==> src/rtl/bus_arbiter.sv <==
// Two-master round-robin bus arbiter with single outstanding transfer, per-grant
// timeout and registered done/error pulses back to the owning master.
module bus_arbiter #(
  parameter int unsigned TIMEOUT_CYCLES = 15
) (
  input  logic        clock,
  input  logic        reset,
  // master 0 (CPU)
  input  logic        m0_req,
  input  logic [29:0] m0_address,
  input  logic [31:0] m0_data_out,
  input  logic [3:0]  m0_data_strobes,
  input  logic        m0_write,
  // master 1 (DMA / debug)
  input  logic        m1_req,
  input  logic [29:0] m1_address,
  input  logic [31:0] m1_data_out,
  input  logic [3:0]  m1_data_strobes,
  input  logic        m1_write,
  // master responses
  output logic        m0_grant,
  output logic        m1_grant,
  output logic        m0_done,
  output logic        m1_done,
  output logic        m0_error,
  output logic        m1_error,
  output logic [31:0] read_data,
  // bus side
  output logic [29:0] address,
  output logic [31:0] data_out,
  output logic [3:0]  data_strobes,
  output logic        read,
  output logic        write,
  input  logic [31:0] data_in,
  input  logic        ack
);

  localparam int unsigned CntW = (TIMEOUT_CYCLES == 0) ? 1 : $clog2(TIMEOUT_CYCLES + 1);
  localparam logic [CntW-1:0] TimeoutVal = CntW'(TIMEOUT_CYCLES);

  typedef enum logic [1:0] {
    StIdle   = 2'd0,
    StGrant0 = 2'd1,
    StGrant1 = 2'd2
  } state_e;

  state_e          state_q, state_d;
  logic            last_grant_q, last_grant_d;
  logic [CntW-1:0] cnt_q, cnt_d;
  logic [CntW-1:0] cnt_inc;
  logic [31:0]     read_data_q, read_data_d;
  logic            m0_done_q, m0_done_d;
  logic            m1_done_q, m1_done_d;
  logic            m0_error_q, m0_error_d;
  logic            m1_error_q, m1_error_d;

  // Signals of whichever master currently owns the bus
  logic            gnt_idx;
  logic            sel_req;
  logic [29:0]     sel_address;
  logic [31:0]     sel_data_out;
  logic [3:0]      sel_data_strobes;
  logic            sel_write;

  assign gnt_idx = (state_q == StGrant1);
  assign cnt_inc = cnt_q + CntW'(1);

  always_comb begin
    if (gnt_idx) begin
      sel_req          = m1_req;
      sel_address      = m1_address;
      sel_data_out     = m1_data_out;
      sel_data_strobes = m1_data_strobes;
      sel_write        = m1_write;
    end else begin
      sel_req          = m0_req;
      sel_address      = m0_address;
      sel_data_out     = m0_data_out;
      sel_data_strobes = m0_data_strobes;
      sel_write        = m0_write;
    end
  end

  always_comb begin
    state_d      = state_q;
    last_grant_d = last_grant_q;
    cnt_d        = cnt_q;
    read_data_d  = read_data_q;
    m0_done_d    = 1'b0;
    m1_done_d    = 1'b0;
    m0_error_d   = 1'b0;
    m1_error_d   = 1'b0;

    unique case (state_q)
      StIdle: begin
        cnt_d = '0;
        if (m0_req && m1_req) begin
          // round-robin: the master that did not own the bus last goes first
          state_d = last_grant_q ? StGrant0 : StGrant1;
        end else if (m0_req) begin
          state_d = StGrant0;
        end else if (m1_req) begin
          state_d = StGrant1;
        end
      end
      StGrant0, StGrant1: begin
        if (ack) begin
          if (!sel_write) read_data_d = data_in;
          m0_done_d    = !gnt_idx;
          m1_done_d    = gnt_idx;
          last_grant_d = gnt_idx;
          cnt_d        = '0;
          state_d      = StIdle;
        end else if (!sel_req) begin
          last_grant_d = gnt_idx;
          cnt_d        = '0;
          state_d      = StIdle;
        end else if ((TIMEOUT_CYCLES != 0) && (cnt_inc == TimeoutVal)) begin
          m0_error_d   = !gnt_idx;
          m1_error_d   = gnt_idx;
          last_grant_d = gnt_idx;
          cnt_d        = '0;
          state_d      = StIdle;
        end else begin
          cnt_d = cnt_inc;
        end
      end
      default: begin
        cnt_d   = '0;
        state_d = StIdle;
      end
    endcase
  end

  always_ff @(posedge clock or negedge reset) begin
    if (!reset) begin
      state_q      <= StIdle;
      last_grant_q <= 1'b1;
      cnt_q        <= '0;
      read_data_q  <= '0;
      m0_done_q    <= 1'b0;
      m1_done_q    <= 1'b0;
      m0_error_q   <= 1'b0;
      m1_error_q   <= 1'b0;
    end else begin
      state_q      <= state_d;
      last_grant_q <= last_grant_d;
      cnt_q        <= cnt_d;
      read_data_q  <= read_data_d;
      m0_done_q    <= m0_done_d;
      m1_done_q    <= m1_done_d;
      m0_error_q   <= m0_error_d;
      m1_error_q   <= m1_error_d;
    end
  end

  assign m0_grant  = (state_q == StGrant0);
  assign m1_grant  = (state_q == StGrant1);
  assign m0_done   = m0_done_q;
  assign m1_done   = m1_done_q;
  assign m0_error  = m0_error_q;
  assign m1_error  = m1_error_q;
  assign read_data = read_data_q;

  // Bus is driven straight from the owning master; quiet when idle
  always_comb begin
    address      = '0;
    data_out     = '0;
    data_strobes = '0;
    read         = 1'b0;
    write        = 1'b0;
    if (state_q == StGrant0 || state_q == StGrant1) begin
      address      = sel_address;
      data_out     = sel_data_out;
      data_strobes = sel_data_strobes;
      read         = !sel_write;
      write        = sel_write;
    end
  end

endmodule

==> config.mk <==
export PLATFORM = ihp-sg13g2
export DESIGN_NAME = bus_arbiter
export DESIGN_NICKNAME = d
export VERILOG_FILES = /design/src/rtl/bus_arbiter.sv
export SDC_FILE = /design/constraint.sdc
export NUM_CORES = 1
export LEC_CHECK = 0
export CAP_MARGIN = 25
export CORE_MARGIN = 25
export CORE_UTILIZATION = 40
export DETAILED_ROUTE_END_ITERATION = 6
export DONT_BUFFER_PORTS = 1
export SLEW_MARGIN = 20
export SYNTH_ARGS = -nofsm -noshare
export SYNTH_HDL_FRONTEND = slang
export SYNTH_SLANG_ARGS = --single-unit
==> constraint.sdc <==
create_clock -name clock -period 1.3 [get_ports clock]
set_input_delay 0.065 -clock clock [delete_from_list [all_inputs] [get_ports clock]]
set_output_delay 0.065 -clock clock [all_outputs]
set_load 0.05 [all_outputs]
==> results.toml, run 1 <==
[floorplanning]
ios = 277
core_mm2 = 0.0106
rows = 27
die_h_um = 154
nWellTaps = 0
fp.dieW_um = 154
start_util_pct = 41.2
die-area_mm2 = 0.0239

[logic_synthesis]
synthFlopType = "dfrbpq_1"
syn_inst = 268
yosysMostFrequentCell = "inv_1"
ys_top_cells_by_area = "dfrbpq_1 48%, a22oi_1 17%, mux2_1 13%"
synth-warning-count = 1
synth_largest_area_cell = "dfrbpq_1"
yosysUniqueCellTypes = 26
synth-seq-cells = 43
synth_seq_area_share_pct = 48.3
syn_avg_cell_area_um2 = 16.3
synth_top_area_share_pct = 48.3
netlist_area_mm2 = 0.00436
synth_nets = 439
synth_common_cells = "70 x inv_1, 68 x a22oi_1, 43 x dfrbpq_1"

[setup_path]
cp-end-kind = "primary output"
crit_buf_inv = 7
crit_path_max_fanout = 8
cp_slowest_cell = "dfrbpq_1"
cp_slowest_stage_delay_ps = 190
path_class = "reg -> out"
cp-start-kind = "flop"
worst_path_most_repeated_cell = "buf_16"
path_cells = "nor2b_2, buf_8, buf_16, buf_16, buf_16, buf_16, a22oi_1, inv_1, buf_8"
critPathArrivalTime_ps = 1170
critPathTopFamily = "buffers and inverters"
cp.required_ps = 1240

[global_routing]
grt_pass1_vias = 2564
grt_pass1_wl_mm = 24.3
grt_max_degree = 44
gr-usage-all-layers_pct = 9.99
antenna_found_initial = 0
gr-total-overflow = 0

[cells_and_area]
drive_gt1_share_pct = 26.1
area_growth_pct = 58.9
fin_nets = 563
num_antenna_cells = 0
fin_area_mm2 = 0.00693

[clock_tree]
clock_latency_ps = 230
cts_tree = "done"
cts_buffers = 9
clk_path_buf_depth = 2
clkTransAtPathRegs_ps = 50
htreeDepth = 3
cts-root-buf = "buf_4"
clock-sinks = 43

[detailed_routing]
drt_iter0_drc = 170
drc = 0
ant_nets = 0
num_vias = 2481
routed_wl_mm = 18.3
viasPerCell = 6.28
firstDrtPassIters = 4
wl_per_cell_um = 46.3

[pwr]
leakage_nw = 318
peakVddDrop_uv = 18300
pwr_density_cell_mw_per_mm2 = 1040
total_power_mw = 7.24

[timing]
max_freq_ghz = 0.810
worstMarginPinSlew_ps = 269
drv_fanout = 1
hold_viol = 0
period_share_pct = 94.9
max_slew_margin_pct = 89.3
clock_skew_ps = 3.74
rsz0062_at_grt = "yes"
fin_crit_ps = 1230
maxSlewViolCount = 0
setup_viol = 0

[job]
max_cap_viol_count = 0

[outcome]
violations = "max-fanout violations"
status = "complete, but fails checks"

[placed_design]
port_buffers = 0
place.gp.congestion = 0.770
dp_hpwl_mm = 15.4
place_area_mm2 = 0.00586

[min_path]
hold_path.class = "in -> async"
-- through the flow --
step	setup slack, ps	hold WS (ps)	util (%)	cells	TNS, ps
2_1_floorplan	204	124	-	268	0
3_3_place_gp	148	137	55.3	334	0
3_5_place_dp	68.3	136	55.3	334	0
4_1_cts	11.0	-53.2	63.5	387	0
5_1_grt	-30.9	20.0	65.5	395	-78.2
6_report	66.2	52.3	65.5	395	0
-- cell families (layout without fill, tap and decap cells) --
| group | after synthesis | in the layout | share of synthesized area (%) |
|---|---|---|---|
| muxes | 32 | 32 | 13.3 |
| and+or+nand+nor | 28 | 28 | 5.99 |
| buffers and inverters | 89 | 216 | 13.1 |
| DFF | 43 | 43 | 48.3 |
| xor gates and xnor gates | 2 | 2 | 0.666 |
| AOI/OAI and AO/OA | 74 | 74 | 18.6 |
-- final cells by class --
type / instances / area [um^2]
sequential: 43 / 2110
timing repair buffer: 131 / 2570
clock buffer: 9 / 131
clock inverter: 5 / 27.2
inverter: 71 / 410
fill: 460 / 3650
multi-input combinational: 136 / 1690
-- path summary, 6_finish.rpt --
path                                 start             to  slack (ps)  depth (start not counted)
min in group clock                  m1_req       cnt_q[3]          70                          3
max in group asynchronous            reset     state_q[1]        1220                          1
worst min register to register    cnt_q[0]       cnt_q[0]         320                          1
worst max-delay path            state_q[1]   data_out[11]          70                          9
worst min-delay path                 reset  read_data[24]          50                          1
worst max register to register  state_q[1]  read_data[13]          80                          7
-- registers in the layout (all words and copies together) (netlist names) --
signal,count
read_data,32
cnt_q,4
state_q,2
last_grant_q,1
m0_done,1
m0_error,1
m1_done,1
m1_error,1
-- per-layer routing --
layer   GRT usage, %  routed length [um]
Metal2          21.7                8190
Metal3          18.5                9800
Metal4             0                 316
Metal5             0                   0
-- where the power goes --
group / switching (mW) / internal [mW]
Combinational: 1.59 / 1.48
Clock: 0.302 / 0.266
Sequential: 1.10 / 2.51
Total: 2.98 / 4.25
-- placed cells by master (no fill, tap or decap), drive strengths merged, types with 6 or more instances in the layout --
master / synthesis / layout
inv: 71 / 76
dlygate4sd3: 0 / 36
nor2: 6 / 6
nand2: 6 / 6
mux2: 32 / 32
nand2b: 6 / 6
dfrbpq: 43 / 43
buf: 18 / 104
a22oi: 68 / 68
-- timing repair --
item	CTS	global route
hold endpoints to repair	86	43
pin swaps	0	7
resized for setup	26	10
hold buffers	36	1
setup buffers	3	8
setup endpoints to repair	43	34
Power figures use the tool's default switching activity.
==> run 2, diff against run 1 <==
--- a/config.mk
+++ b/config.mk
@@ -7,7 +7,7 @@
 export LEC_CHECK = 0
 export CAP_MARGIN = 25
 export CORE_MARGIN = 25
-export CORE_UTILIZATION = 40
+export CORE_UTILIZATION = 32
 export DETAILED_ROUTE_END_ITERATION = 6
 export DONT_BUFFER_PORTS = 1
 export SLEW_MARGIN = 20
==> results.toml, run 2 (synthesized netlist as in run 1, its figures left out) <==
[setup_path]
cp.required_ps = 1240
path_cells = "nor2b_2, buf_8, buf_8, buf_2, a22oi_1, inv_1, buf_8"
cp_slowest_cell = "dfrbpq_2"
ff2ff_path_depth = 4
ff2ff_setup_slack_ps = 120
crit_path_max_fanout = 8
critPathArrivalTime_ps = 1130
cp-start-kind = "flop"
cp_slowest_stage_delay_ps = 190
worst_path_most_repeated_cell = "buf_8"
cp-end-kind = "primary output"
path_class = "reg -> out"

[timing]
hold_viol = 0
drv_fanout = 1
period_share_pct = 92.0
fin_tns_setup_ps = 0
hold_ws_ps = 55.2
max_freq_ghz = 0.836
worstMarginPinSlew_ps = 294
setup_viol = 0
maxSlewViolCount = 0
fin_crit_ps = 1200
setup_slack_ps = 104
clock_skew_ps = 3.70
max_slew_margin_pct = 88.3
rsz0062_at_grt = "no"

[pwr]
total_power_mw = 7.24
swShare_pct = 40.9
clkPwrFrac_pct = 7.7
leakage_nw = 478
p_int_mw = 4.28
pwr_density_cell_mw_per_mm2 = 1040
pwr-share-comb_pct = 42.5
peakVddDrop_uv = 10100
power_frac_seq_pct = 49.8
p_switching_mw = 2.96

[floorplanning]
rows = 30
nWellTaps = 0
ios = 277
core_mm2 = 0.0132
fp.dieW_um = 167
die_h_um = 167
start_util_pct = 33.1
die-area_mm2 = 0.0278

[global_routing]
grt_pass1_wl_mm = 25.3
gr-usage-all-layers_pct = 8.77
grt_pass1_vias = 2682
antenna_found_initial = 0
grt_max_degree = 44
gr-total-overflow = 0

[placed_design]
place.gp.congestion = 0.800
dp_slack_ps = 133
port_buffers = 0
dpl.cell_count = 347
place_area_mm2 = 0.00607
dp_hpwl_mm = 16.4

[job]
max_cap_viol_count = 0

[cells_and_area]
final_util_pct = 52.9
stdcell_count = 401
drive_gt1_share_pct = 26.4
layout_commonest_cell = "buf_8"
fin_area_mm2 = 0.00697
fin_nets = 569
n_fill_cell = 669
largest_register_ffs = 32
num_antenna_cells = 0
area_growth_pct = 59.7
layout_common_cells = "76 x buf_8, 75 x inv_1, 68 x a22oi_1, 41 x dfrbpq_1, 36 x dlygate4sd3_1"

[detailed_routing]
drc = 0
num_vias = 2508
wl_per_cell_um = 47.2
routed_wl_mm = 18.9
firstDrtPassIters = 5
viasPerCell = 6.25
ant_nets = 0
drt_iter0_drc = 215

[clock_tree]
htreeDepth = 3
clock-sinks = 43
clkTransAtPathRegs_ps = 50
cts-root-buf = "buf_4"
clk_path_buf_depth = 2
cts_tree = "done"
clock_latency_ps = 230
cts_buffers = 9

[outcome]
violations = "max-fanout violations"
status = "complete, but fails checks"

[min_path]
hold_path.class = "in -> async"
[run 2: cell count changes in the layout (fill, tap and decap cells not counted), sizes merged]
cell	delta
buf	+6
[run 2: worst paths after layout]
path / endpoint / startpoint
max: address[9] / state_q[1]
min: read_data[31] / reset
max reg2reg: m1_error / cnt_q[0]
min reg2reg: cnt_q[0] / cnt_q[0]
max in group asynchronous: cnt_q[0] / reset
min in group clock: cnt_q[3] / m1_req
[run 2: power groups by stage]
stage                     clock, mW  sequential [mW]  combinational [mW]
after global placement            0             3.63                2.88
after CTS                     0.567             3.62                3.03
after global routing          0.625             3.66                3.23
after floorplan                   0             3.50                1.58
final                         0.558             3.61                3.08
after detailed placement          0             3.64                2.91
[run 2: worst max-delay path, delay by kind of cell (launching register included)]
kind,cells,cell delay [ps]
buffers and inverters,5,470
flip-flops,1,190
AND/OR/NAND/NOR,1,120
AO/OA/AOI/OAI,1,120
[run 2: what timing repair did]
item                                   CTS  global route
setup buffers                            1             2
pin swaps                                0             1
gates cloned                             0             0
endpoints found under the hold margin   83            43
setup endpoints to repair               44            54
resized for setup                       10            10
hold buffers                            36             1
[run 2: routing by layer]
metal	track usage, %	vias up	wire [um]
Metal1	-	1212	-
Metal2	17.4	1201	7590
Metal3	17.5	89	10800
Metal4	0	6	462
Metal5	0	-	72
[run 2: final cells by class]
cell class	count	area (um^2)	share of cell area, %
clock buffers	9	131	1.87
clock inverters	5	27.2	0.391
flip-flops and latches	43	2110	30.3
inverters	71	388	5.57
multi-input cells	136	1690	24.2
repair buffers	137	2630	37.7
